===== src/rtl/pc_next_unit_if.sv =====
// Fetch-side bundle between the decode/execute stage and the PC sequencer.
// The master drives the control inputs; the slave (pc_next_unit) drives pc and status.
interface pc_next_unit_if;
  logic [31:0] shifted_imm;
  logic [31:0] jalr_sum;
  logic        branch_taken;
  logic        jal;
  logic        jalr;
  logic        halt_req;
  logic        resume;
  logic        fetch_ready;
  logic        stall;
  logic [31:0] pc;
  logic [31:0] pc_plus4;
  logic        fetch_valid;
  logic [1:0]  state;
  logic        misaligned;
  logic [31:0] trap_epc;
  logic [31:0] instret;

  modport master (
    output shifted_imm, jalr_sum, branch_taken, jal, jalr, halt_req, resume,
           fetch_ready, stall,
    input  pc, pc_plus4, fetch_valid, state, misaligned, trap_epc, instret
  );

  modport slave (
    input  shifted_imm, jalr_sum, branch_taken, jal, jalr, halt_req, resume,
           fetch_ready, stall,
    output pc, pc_plus4, fetch_valid, state, misaligned, trap_epc, instret
  );
endinterface


===== src/rtl/pc_next_unit.sv =====
// Program-counter sequencer: picks the next fetch address, traps on misaligned
// targets, parks in HALT on ECALL/EBREAK and counts retired instructions.
module pc_next_unit #(
  parameter logic [31:0] RESET_VECTOR = 32'h0000_0000,
  parameter logic [31:0] TRAP_VECTOR  = 32'h0000_0100
) (
  input logic           clk,
  input logic           rst,
  pc_next_unit_if.slave bus
);

  typedef enum logic [1:0] {
    RUN  = 2'b00,
    HALT = 2'b01,
    TRAP = 2'b10
  } state_t;

  state_t      state_q, state_d;
  logic [31:0] pc_q, pc_d;
  logic [31:0] instret_q, instret_d;
  logic [31:0] epc_q, epc_d;
  logic        mis_q, mis_d;
  logic [31:0] pc_plus4;
  logic [31:0] target;
  logic        advance;

  always_ff @(posedge clk) begin
    if (rst) begin
      state_q   <= RUN;
      pc_q      <= RESET_VECTOR;
      instret_q <= 32'd0;
      epc_q     <= 32'd0;
      mis_q     <= 1'b0;
    end else begin
      state_q   <= state_d;
      pc_q      <= pc_d;
      instret_q <= instret_d;
      epc_q     <= epc_d;
      mis_q     <= mis_d;
    end
  end

  // Control inputs only matter on an advance; every other cycle holds state
  // unless a resume releases HALT/TRAP.
  always_comb begin
    state_d   = state_q;
    pc_d      = pc_q;
    instret_d = instret_q;
    epc_d     = epc_q;
    mis_d     = mis_q;
    pc_plus4  = pc_q + 32'd4;
    advance   = (state_q == RUN) && bus.fetch_ready && !bus.stall;

    if (bus.jalr)
      target = bus.jalr_sum & 32'hFFFF_FFFE;
    else if (bus.jal || bus.branch_taken)
      target = pc_q + bus.shifted_imm;
    else
      target = pc_plus4;

    if (advance) begin
      if (bus.halt_req) begin
        pc_d      = pc_plus4;
        instret_d = instret_q + 32'd1;
        state_d   = HALT;
      end else if (target[1]) begin
        pc_d    = TRAP_VECTOR;
        epc_d   = pc_q;
        mis_d   = 1'b1;
        state_d = TRAP;
      end else begin
        pc_d      = target;
        instret_d = instret_q + 32'd1;
      end
    end else if (state_q != RUN && bus.resume) begin
      state_d = RUN;
    end
  end

  assign bus.pc          = pc_q;
  assign bus.pc_plus4    = pc_plus4;
  assign bus.fetch_valid = (state_q == RUN);
  assign bus.state       = state_q;
  assign bus.misaligned  = mis_q;
  assign bus.trap_epc    = epc_q;
  assign bus.instret     = instret_q;

endmodule

===== src/flat_wrapper.sv =====
// flat-port wrapper written by rule: the top's interface ports become plain ports
module pc_next_unit_flat 
#(
  parameter logic [31:0] RESET_VECTOR = 32'h0000_0000,
  parameter logic [31:0] TRAP_VECTOR  = 32'h0000_0100
)
  (clk, rst, bus_shifted_imm, bus_jalr_sum, bus_branch_taken, bus_jal, bus_jalr, bus_halt_req, bus_resume, bus_fetch_ready, bus_stall, bus_pc, bus_pc_plus4, bus_fetch_valid, bus_state, bus_misaligned, bus_trap_epc, bus_instret);
  pc_next_unit_if bus_i ();
  input logic clk;
  input logic rst;
  input wire logic [$bits(bus_i.shifted_imm)-1:0] bus_shifted_imm;
  input wire logic [$bits(bus_i.jalr_sum)-1:0] bus_jalr_sum;
  input wire logic [$bits(bus_i.branch_taken)-1:0] bus_branch_taken;
  input wire logic [$bits(bus_i.jal)-1:0] bus_jal;
  input wire logic [$bits(bus_i.jalr)-1:0] bus_jalr;
  input wire logic [$bits(bus_i.halt_req)-1:0] bus_halt_req;
  input wire logic [$bits(bus_i.resume)-1:0] bus_resume;
  input wire logic [$bits(bus_i.fetch_ready)-1:0] bus_fetch_ready;
  input wire logic [$bits(bus_i.stall)-1:0] bus_stall;
  output wire logic [$bits(bus_i.pc)-1:0] bus_pc;
  output wire logic [$bits(bus_i.pc_plus4)-1:0] bus_pc_plus4;
  output wire logic [$bits(bus_i.fetch_valid)-1:0] bus_fetch_valid;
  output wire logic [$bits(bus_i.state)-1:0] bus_state;
  output wire logic [$bits(bus_i.misaligned)-1:0] bus_misaligned;
  output wire logic [$bits(bus_i.trap_epc)-1:0] bus_trap_epc;
  output wire logic [$bits(bus_i.instret)-1:0] bus_instret;
  assign bus_i.shifted_imm = bus_shifted_imm;
  assign bus_i.jalr_sum = bus_jalr_sum;
  assign bus_i.branch_taken = bus_branch_taken;
  assign bus_i.jal = bus_jal;
  assign bus_i.jalr = bus_jalr;
  assign bus_i.halt_req = bus_halt_req;
  assign bus_i.resume = bus_resume;
  assign bus_i.fetch_ready = bus_fetch_ready;
  assign bus_i.stall = bus_stall;
  assign bus_pc = bus_i.pc;
  assign bus_pc_plus4 = bus_i.pc_plus4;
  assign bus_fetch_valid = bus_i.fetch_valid;
  assign bus_state = bus_i.state;
  assign bus_misaligned = bus_i.misaligned;
  assign bus_trap_epc = bus_i.trap_epc;
  assign bus_instret = bus_i.instret;
  pc_next_unit #(.RESET_VECTOR(RESET_VECTOR), .TRAP_VECTOR(TRAP_VECTOR)) u_core (.clk(clk), .rst(rst), .bus(bus_i));
endmodule

===== config.mk =====
export PLATFORM = asap7
export DESIGN_NAME = pc_next_unit_flat
export DESIGN_NICKNAME = d
export VERILOG_FILES = /design/src/rtl/pc_next_unit_if.sv /design/src/rtl/pc_next_unit.sv /design/src/flat_wrapper.sv
export SDC_FILE = /design/constraint.sdc
export NUM_CORES = 1
export LEC_CHECK = 0
export BUFFER_PORTS_ARGS = -buffer_cell BUFx2_ASAP7_75t_R
export CAP_MARGIN = 20
export CELL_PAD_IN_SITES_DETAIL_PLACEMENT = 1
export CELL_PAD_IN_SITES_GLOBAL_PLACEMENT = 1
export CORE_ASPECT_RATIO = 1.75
export CORE_MARGIN = 1
export CORE_UTILIZATION = 34
export CORNER = BC
export CTS_CLUSTER_DIAMETER = 40
export CTS_CLUSTER_SIZE = 40
export DETAILED_ROUTE_END_ITERATION = 8
export GPL_TIMING_DRIVEN = 0
export PLACE_DENSITY_LB_ADDON = 0.1
export SLEW_MARGIN = 30
export SYNTH_ARGS = -nofsm -noshare
export SYNTH_HDL_FRONTEND = slang
export SYNTH_SLANG_ARGS = --single-unit

===== constraint.sdc =====
# times in ps, capacitances in fF
create_clock -name clk -period 345 [get_ports clk]
set_input_delay 69 -clock clk [delete_from_list [all_inputs] [get_ports clk]]
set_output_delay 69 -clock clk [all_outputs]
set_load 5 [all_outputs]

==> results of run 1 <==
[sequential cells by signal, summed over array words and instances (netlist names)]
| register | cells |
|---|---|
| u_core.bus.state | 2 |
| u_core.bus.misaligned | 1 |
| u_core.bus.pc | 31 |
| u_core.bus.trap_epc | 31 |
| u_core.bus.instret | 32 |
[worst max path at each step]
stage | start | end | slack, ps | cells after the start
finish | u_core.bus.pc[3] | bus_pc_plus4[28] | -25 | 9
global route | u_core.bus.pc[2] | bus_pc_plus4[28] | -34 | 8
CTS | u_core.bus.pc[2] | bus_pc_plus4[29] | -53 | 12
detailed placement | bus_jal | u_core.bus.instret[30] | -36 | 12
global placement | bus_jal | u_core.bus.instret[30] | -37 | 12
floorplan | u_core.bus.pc[2] | bus_pc_plus4[29] | 2 | 11
[through the flow]
stage | area, um^2 | utilization | setup WS (ps)
3_5_place_dp | 138 | 0.401 | -36.3
3_3_place_gp | 138 | 0.401 | -36.7
2_1_floorplan | 119 | - | 2.19
4_1_cts | 144 | 0.416 | -52.8
6_report | 147 | 0.426 | -25.0
5_1_grt | 147 | 0.426 | -34.2
[cell usage in the layout, fill, tap and decap left out, types with 15 or more instances in the layout]
| master | n |
|---|---|
| OR2x2 | 32 |
| NOR2x1 | 15 |
| OA21x2 | 45 |
| BUFx6f | 18 |
| AND2x2 | 73 |
| XNOR2x2 | 72 |
| AND3x1 | 51 |
| OAI21x1 | 24 |
| OR4x1 | 21 |
| NAND2x1 | 59 |
| INVx1 | 116 |
| BUFx2 | 235 |
| AO22x1 | 24 |
| OR3x1 | 51 |
| OA211x2 | 62 |
| AO32x1 | 16 |
| BUFx3 | 61 |
| DFFHQNx1 | 92 |
| AO21x1 | 57 |
[power by group through the flow]
stage                     clock, W  combinational (W)  sequential, W
final                     0.000355           0.000345       0.000445
after global routing      0.000369           0.000357       0.000446
after CTS                 0.000358           0.000337       0.000446
after detailed placement         0           0.000330       0.000461
after global placement           0           0.000330       0.000461
after floorplan                  0           0.000248       0.000460
[cells by family after synthesis]
group           share of synthesized area
buf+inv                            0.0871
xor+xnor                            0.115
simple gates                        0.254
other cells                      0.000370
flops                               0.239
fa+ha+maj                          0.0133
compound gates                      0.291
[repair_timing]
action,4_1_cts,5_1_grt
setup buffers,18,38
pin swaps,17,20
resized for setup,44,21
setup endpoints to repair,20,22
[area by class of cell]
type / count / area share
well taps: 182 / 0.0361
flip-flops and latches: 97 / 0.193
tie cells: 3 / 0.000893
multi-input cells: 715 / 0.544
clock inverters: 5 / 0.00496
plain buffers: 62 / 0.0334
clock buffers: 11 / 0.0142
repair buffers: 253 / 0.138
inverters: 118 / 0.0353
[tightest hold or removal path, stage by stage]
cell and delay, ps:
BUFx2 12, OAI21x1 9, OAI22x1 7
[routing by layer]
metal,up-vias,GRT usage,part of all wire
M1,4021,-,-
M2,5977,0.227,0.36
M3,500,0.279,0.55
M4,88,0.0288,0.064
M5,0,0.0262,0.026
M6,0,0,0
M7,-,0,0
==> flow_metrics.env, run 1 <==
export IMPL_status="finished, violations left"
export IMPL_violations="setup timing"
export IMPL_areaGrowthSynthToFinish_pct=24.2
export IMPL_total_power_w=0.00115
export IMPL_m2_length_um=1530
export IMPL_core_area_um2=345
export IMPL_yosys_area_top_type="DFFHQNx1"
export IMPL_cts_buffer_depth=2
export IMPL_cap_viol_max_count=0
export IMPL_cts_made_buffers=9
export IMPL_globalplace_congestion=0.581
export IMPL_cp_common_cell="BUFx6f"
export IMPL_cpLargestDelayFamily="simple AND/OR/NAND/NOR gates"
export IMPL_final_cell_count_no_fill=1446
export IMPL_p_int_w=0.000773
export IMPL_min_from="bus_jalr_sum[24]"
export IMPL_power_frac_clock=0.310
export IMPL_pin_count=205
export IMPL_rsz0062_at_grt="true"
export IMPL_start_util=0.343
export IMPL_port_buffers=197
export IMPL_synth_area_top_cells="DFFHQNx1, XNOR2x2, OA211x2"
export IMPL_synth_seq_cells=97
export IMPL_synthTopCellsByCount="INVx1, DFFHQNx1, AND2x2"
export IMPL_hold_path_class="input pin to flip-flop"
export IMPL_ctsHoldBuffers=0
export IMPL_wl_um=4260
export IMPL_p_sw_w=0.000372
export IMPL_synth_flop_cell="DFFHQNx1"
export IMPL_clk_pin_slew_worst_paths_ps=17
export IMPL_syn_area_per_cell_um2=0.119
export IMPL_synth_area_um2=118
export IMPL_diodes=0
export IMPL_critPathMaxStageDelay_ps=39
export IMPL_grt_pass1_wl_um=6070
export IMPL_wl_m4_um=273
export IMPL_criticalPathCategory="flip-flop to output port"
export IMPL_clock_latency_ps=46
export IMPL_drt_first_pass_iters=4
export IMPL_pwr_share_seq=0.389
export IMPL_synthDistinctLibCells=41
export IMPL_r2r_end="u_core.bus.pc[28]"
export IMPL_seq_area_frac_synth=0.239
export IMPL_drc=0
export IMPL_via_per_inst=7.32
export IMPL_tns_ps=-137
export IMPL_setup_viol=10
export IMPL_dp_hpwl_um=3410
export IMPL_fmax_ghz=2.70
export IMPL_fin_crit_sh=1.07
export IMPL_p_per_area_nw_per_um2=7790
export IMPL_via_count=10600
export IMPL_drv_slew=0
export IMPL_hold_ws_ps=39.2
export IMPL_multi_input_area_um2=80.0
export IMPL_rrSetupSlack_ps=20
export IMPL_hold_depth=3
export IMPL_worstHoldEndpoint="u_core.bus.pc[24]"
export IMPL_peakVddDrop_mv=2.30
export IMPL_crit_arrival_ps=301
export IMPL_cts_root_buffer="BUFx8"
export IMPL_post_route_min_period_ps=370
export IMPL_ant_nets=0
export IMPL_r2r_start="u_core.bus.pc[3]"
export IMPL_fp_row_count=91
export IMPL_yosysTopAreaCellShare=0.239
export IMPL_async_flop_share=0
export IMPL_final_seq_area_um2=28.4
export IMPL_end_kind="output port"
export IMPL_dpl_cell_count=1378
export IMPL_critPathMaxFanout=7
export IMPL_path_buf_inv=4
export IMPL_required_ps=276
export IMPL_max_slew_margin=0.773
export IMPL_synth_most_common_cell="INVx1"
export IMPL_fillerInstances=2367
export IMPL_dieHeight_um=26.7
export IMPL_grt_usage=0.117
export IMPL_overflow=0
export IMPL_worst_r2r_path_depth=13
export IMPL_die_area_um2=430
export IMPL_h_tree_depth=3
export IMPL_worst_setup_path_start_kind="flip-flop"
export IMPL_dieWidth_um=16.1
export IMPL_worst_slack_ps=-25.0
export IMPL_drive_gt1_frac=0.534
export IMPL_syn_inst=997
export IMPL_grt_pass1_vias=9893
export IMPL_clock_sinks=97
export IMPL_path_cells="BUFx6f -> OR5x1 -> OR3x2 -> OR4x1 -> BUFx6f -> OR4x1 -> BUFx3 -> XNOR2x2 -> BUFx6f"
export IMPL_drt_first_iter_violations=122
export IMPL_hold_viol=0
export IMPL_cpMaxStageDelayCell="DFFHQNx1"
export IMPL_tightest_slew_ps=72.6
export IMPL_combPwrFrac=0.301
export IMPL_swShare=0.325
export IMPL_nets=1332
export IMPL_p_leak_nw=110
export IMPL_dr_wl_m3_um=2350
export IMPL_ys_warn_count=1
export IMPL_cts_tree="done"
export IMPL_fin_skew_ps=4.02
export IMPL_grt_max_degree=18
export IMPL_post_drt_wl_per_cell_um=2.95
(Power assumes the default switching activity.)
==> run 2: changes to the inputs <==
- CORE_MARGIN: 1 -> default
- PLACE_DENSITY_LB_ADDON: 0.1 -> 0.05
==> flow_metrics.env, run 2 (synthesis gave the netlist of run 1 again) <==
export IMPL_cts_root_buffer="BUFx8"
export IMPL_cts_tree="done"
export IMPL_fmax_ghz=2.66
export IMPL_drc=0
export IMPL_drive_gt1_frac=0.528
export IMPL_clk_pin_slew_worst_paths_ps=16
export IMPL_cap_viol_max_count=0
export IMPL_placed_area_um2=138
export IMPL_end_kind="output port"
export IMPL_grt_usage=0.119
export IMPL_h_tree_depth=3
export IMPL_tns_ps=-164
export IMPL_drt_first_iter_violations=177
export IMPL_mostFrequentLayoutCell="BUFx2"
export IMPL_p_per_area_nw_per_um2=7510
export IMPL_pin_count=205
export IMPL_drv_slew=0
export IMPL_largest_reg_flops=32
export IMPL_clock_sinks=97
export IMPL_dp_hpwl_um=3450
export IMPL_fin_area_um2=146
export IMPL_hold_path_class="input pin to flip-flop"
export IMPL_final_cell_count_no_fill=1432
export IMPL_r2r_end="u_core.bus.pc[31]"
export IMPL_drt_first_pass_iters=4
export IMPL_status="finished, violations left"
export IMPL_post_route_min_period_ps=376
export IMPL_via_count=10600
export IMPL_die_area_um2=430
export IMPL_dpl_cell_count=1378
export IMPL_tightest_slew_ps=71.6
export IMPL_combPwrFrac=0.314
export IMPL_power_frac_clock=0.279
export IMPL_nets=1318
export IMPL_via_per_inst=7.40
export IMPL_wl_um=4300
export IMPL_overflow=0
export IMPL_port_buffers=197
export IMPL_swShare=0.331
export IMPL_critPathCapture="bus_pc_plus4[28]"
export IMPL_crit_arrival_ps=307
export IMPL_cts_made_buffers=9
export IMPL_rsz0062_at_grt="true"
export IMPL_globalplace_congestion=0.575
export IMPL_utilization=0.422
export IMPL_rrSetupSlack_ps=11
export IMPL_areaGrowthSynthToFinish_pct=23.2
export IMPL_ant_nets=0
export IMPL_pwr_share_seq=0.407
export IMPL_peakVddDrop_mv=2.44
export IMPL_setup_viol=11
export IMPL_core_area_um2=345
export IMPL_start_util=0.343
export IMPL_fp_row_count=91
export IMPL_criticalPathCategory="flip-flop to output port"
export IMPL_violations="setup timing"
export IMPL_clock_latency_ps=45
export IMPL_p_leak_nw=109
export IMPL_worst_setup_path_start_kind="flip-flop"
export IMPL_p_sw_w=0.000362
export IMPL_cts_buffer_depth=2
export IMPL_fin_skew_ps=4.16
export IMPL_p_int_w=0.000733
export IMPL_grt_pass1_vias=9967
export IMPL_dieWidth_um=16.1
export IMPL_fin_crit_sh=1.09
export IMPL_final_cell_mix="BUFx2, INVx1, DFFHQNx1"
export IMPL_grt_pass1_wl_um=6090
export IMPL_required_ps=276
export IMPL_critPathMaxFanout=9
export IMPL_worst_slack_ps=-31.1
export IMPL_dieHeight_um=26.7
export IMPL_grt_max_degree=18
export IMPL_r2r_start="u_core.bus.pc[9]"
export IMPL_max_slew_margin=0.776
export IMPL_worst_r2r_path_depth=13
export IMPL_diodes=0
export IMPL_post_drt_wl_per_cell_um=3.00
export IMPL_startpoint="u_core.bus.pc[9]"
export IMPL_hold_viol=0
## run 2: cell count changes in the layout (fill, tap and decap cells not counted), sizes merged
| cell | before | now |
|---|---|---|
| INV | 122 | 123 |
| BUF | 326 | 311 |
## run 2: power by group through the flow
| stage | clock network, W | registers, W | logic [W] |
|---|---|---|---|
| finish | 0.000306 | 0.000446 | 0.000343 |
| global route | 0.000323 | 0.000446 | 0.000355 |
| CTS | 0.000310 | 0.000446 | 0.000340 |
| detailed placement | 0 | 0.000461 | 0.000332 |
| global placement | 0 | 0.000461 | 0.000331 |
| floorplan | 0 | 0.000460 | 0.000248 |
## run 2: repair_timing
action,in CTS,in global routing
setup buffers,23,20
endpoints found under the hold margin,0,0
hold buffers,0,0
endpoints found under the setup margin,18,21
pin swaps,20,16
gates resized for setup,53,21
## run 2: layout make-up
cell class                 count  area [um^2]
clock buffer                  10         1.65
sequential                    97         28.4
buffer                        63         4.99
fill                        2371          199
clock inverter                 6        0.744
tap                          182         5.31
tie                            3        0.131
timing repair buffer         238         19.4
multi-input combinational    715         80.0
inverter                     118         5.18
## run 2: critical path: stages (launching register included)
cell      delay [ps]
DFFHQNx1          39
BUFx6f            19
OR5x1             34
OR3x2             30
OR4x1             30
BUFx6f            17
OR4x1             33
BUFx6f            16
XNOR2x2           22
BUFx6f            14
## run 2: worst min path at each step
stage	cells after the start	from	end	slack, ps
floorplan	2	u_core.bus.instret[21]	u_core.bus.instret[21]	46
global placement	2	u_core.bus.instret[30]	u_core.bus.instret[31]	47
detailed placement	2	u_core.bus.instret[21]	u_core.bus.instret[21]	47
CTS	3	bus_jalr_sum[24]	u_core.bus.pc[24]	39
global route	3	bus_jalr_sum[24]	u_core.bus.pc[24]	39
finish	3	bus_jalr_sum[24]	u_core.bus.pc[24]	40
## run 2: metal layers
layer,part of all wire,track usage,vias to the layer above,wire length (um)
M4,0.060,0.0286,94,256
M5,0.024,0.0256,0,105
M3,0.56,0.286,473,2420
M7,0,0,-,0
M2,0.35,0.225,6031,1510
M1,-,-,3993,-
M6,0,0,0,0
## run 2: stage by stage
step	setup WS (ps)	hold WS [ps]	power, W
floorplan	2.19	45.8	0.000709
global placement	-38.7	47.0	0.000793
detailed placement	-39.6	47.2	0.000793
CTS	-53.2	38.7	0.00110
global route	-38.6	39.1	0.00112
finish	-31.1	40.3	0.00109
==> run 3: changes to the inputs <==
- REMOVE_ABC_BUFFERS: default -> 1
==> flow_metrics.env, run 3 (synthesis gave the netlist of run 1 again) <==
export IMPL_r2r_start="u_core.bus.state[0]"
export IMPL_dp_hpwl_um=3010
export IMPL_fp_row_count=91
export IMPL_diodes=0
export IMPL_drt_first_iter_violations=180
export IMPL_hold_depth=3
export IMPL_via_per_inst=7.37
export IMPL_core_area_um2=345
export IMPL_worstHoldEndpoint="u_core.bus.pc[24]"
export IMPL_hold_viol=0
export IMPL_tightest_slew_ps=190
export IMPL_p_leak_nw=105
export IMPL_pin_count=205
export IMPL_cts_tree="done"
export IMPL_violations="setup timing"
export IMPL_ant_nets=0
export IMPL_drc=0
export IMPL_grt_pass1_vias=9662
export IMPL_dieHeight_um=26.7
export IMPL_p_per_area_nw_per_um2=8100
export IMPL_clk_pin_slew_worst_paths_ps=17
export IMPL_areaGrowthSynthToFinish_pct=20.9
export IMPL_grt_pass1_wl_um=5700
export IMPL_rrSetupSlack_ps=8
export IMPL_port_buffers=200
export IMPL_die_area_um2=430
export IMPL_hold_path_class="input pin to flip-flop"
export IMPL_swShare=0.333
export IMPL_wl_um=3940
export IMPL_p_int_w=0.000774
export IMPL_grt_max_degree=65
export IMPL_worst_setup_path_start_kind="flip-flop"
export IMPL_p_sw_w=0.000386
export IMPL_overflow=0
export IMPL_r2r_end="u_core.bus.instret[30]"
export IMPL_cts_buffer_depth=2
export IMPL_fin_skew_ps=4.63
export IMPL_start_util=0.343
export IMPL_clock_sinks=97
export IMPL_status="finished, violations left"
export IMPL_criticalPathCategory="flip-flop to output port"
export IMPL_fin_crit_sh=1.04
export IMPL_h_tree_depth=3
export IMPL_setup_viol=11
export IMPL_drv_slew=0
export IMPL_post_route_min_period_ps=359
export IMPL_globalplace_congestion=0.564
export IMPL_critPathMaxFanout=3
export IMPL_largest_reg_flops=32
export IMPL_utilization=0.415
export IMPL_drive_gt1_frac=0.514
export IMPL_clock_latency_ps=47
export IMPL_final_cell_mix="BUFx2, INVx1, DFFHQNx1"
export IMPL_fmax_ghz=2.79
export IMPL_pre_cts_ws_ps=-143
export IMPL_mostFrequentLayoutCell="BUFx2"
export IMPL_nets=1257
export IMPL_end_kind="output port"
export IMPL_worst_r2r_path_depth=9
export IMPL_total_power_w=0.00116
export IMPL_dieWidth_um=16.1
export IMPL_cts_root_buffer="BUFx8"
export IMPL_via_count=10100
export IMPL_rsz0062_at_grt="true"
export IMPL_worst_slack_ps=-13.9
export IMPL_cts_made_buffers=9
export IMPL_max_slew_margin=0.406
export IMPL_post_drt_wl_per_cell_um=2.88
export IMPL_required_ps=276
export IMPL_power_frac_clock=0.330
export IMPL_cap_viol_max_count=0
export IMPL_peakVddDrop_mv=2.52
export IMPL_grt_usage=0.109
export IMPL_crit_arrival_ps=290
export IMPL_combPwrFrac=0.283
export IMPL_drt_first_pass_iters=4
export IMPL_min_from="bus_jalr_sum[24]"
export IMPL_pwr_share_seq=0.387
[run 3: cell types whose count changed in the layout (fill, tap and decap cells not counted), moves of 3 or more]
cell      delta
OR4x2        +3
BUFx6f      -10
DFFHQNx1     -5
BUFx16f      +3
INVx3        -4
BUFx2       -51
BUFx10       +3
BUFx3        -9
DFFHQNx2     +5
OR4x1        -3
[run 3: layout make-up]
| class | count | area [um^2] |
|---|---|---|
| clock buffers | 10 | 2.01 |
| tie cells | 3 | 0.131 |
| inverters | 118 | 5.32 |
| clock inverters | 6 | 1.52 |
| well taps | 182 | 5.31 |
| fillers | 2307 | 202 |
| flip-flops and latches | 97 | 28.4 |
| repair buffers | 240 | 20.5 |
| multi-input cells | 715 | 79.9 |
[run 3: how the worst max path moves through the flow]
stage                     depth (start not counted)             start                     end
after global routing                              8  u_core.bus.pc[2]        bus_pc_plus4[29]
after detailed placement                         10          bus_jalr  u_core.bus.instret[30]
after CTS                                         8  u_core.bus.pc[6]        bus_pc_plus4[29]
after floorplan                                   9          bus_jalr  u_core.bus.instret[30]
after global placement                           10          bus_jalr  u_core.bus.instret[30]
final                                             8  u_core.bus.pc[2]        bus_pc_plus4[29]
[run 3: power groups by stage]
stage / Clock, W / Combinational [W] / Sequential [W]
floorplan: 0 / 0.000229 / 0.000466
global placement: 0 / 0.000312 / 0.000468
detailed placement: 0 / 0.000315 / 0.000469
CTS: 0.000387 / 0.000328 / 0.000450
global route: 0.000400 / 0.000341 / 0.000449
finish: 0.000382 / 0.000329 / 0.000449
[run 3: routing by layer]
| layer | routed length [um] | vias up | GRT usage | share of wire |
|---|---|---|---|---|
| M1 | - | 3871 | - | - |
| M5 | 89 | 2 | 0.0233 | 0.023 |
| M6 | 0 | 0 | 0 | 0 |
| M2 | 1410 | 5720 | 0.209 | 0.36 |
| M3 | 2210 | 416 | 0.260 | 0.56 |
| M4 | 243 | 90 | 0.0298 | 0.062 |
| M7 | 0 | - | 0 | 0 |
[run 3: per-stage QoR]
stage	TNS, ps	std cells	hold WS (ps)	area (um^2)
2_1_floorplan	-255	933	45.8	113
3_3_place_gp	-13283	1315	46.2	133
3_5_place_dp	-8245	1319	46.2	134
4_1_cts	-95.9	1363	35.6	142
5_1_grt	-153	1371	36.1	143
6_report	-73.9	1371	37.2	143
[run 3: timing repair]
action / in CTS / in global routing
resized for setup: 62 / 11
endpoints found under the setup margin: 102 / 17
setup buffers: 29 / 5
hold buffers: 0 / 0
pin swaps: 18 / 12
[run 3: critical path: stages (launching register included)]
cell,delay [ps]
DFFHQNx2,45
OR5x2,44
OR3x2,29
OR4x2,36
OR4x1,35
OAI21x1,13
NAND2x1,10
INVx1,11
BUFx3,18
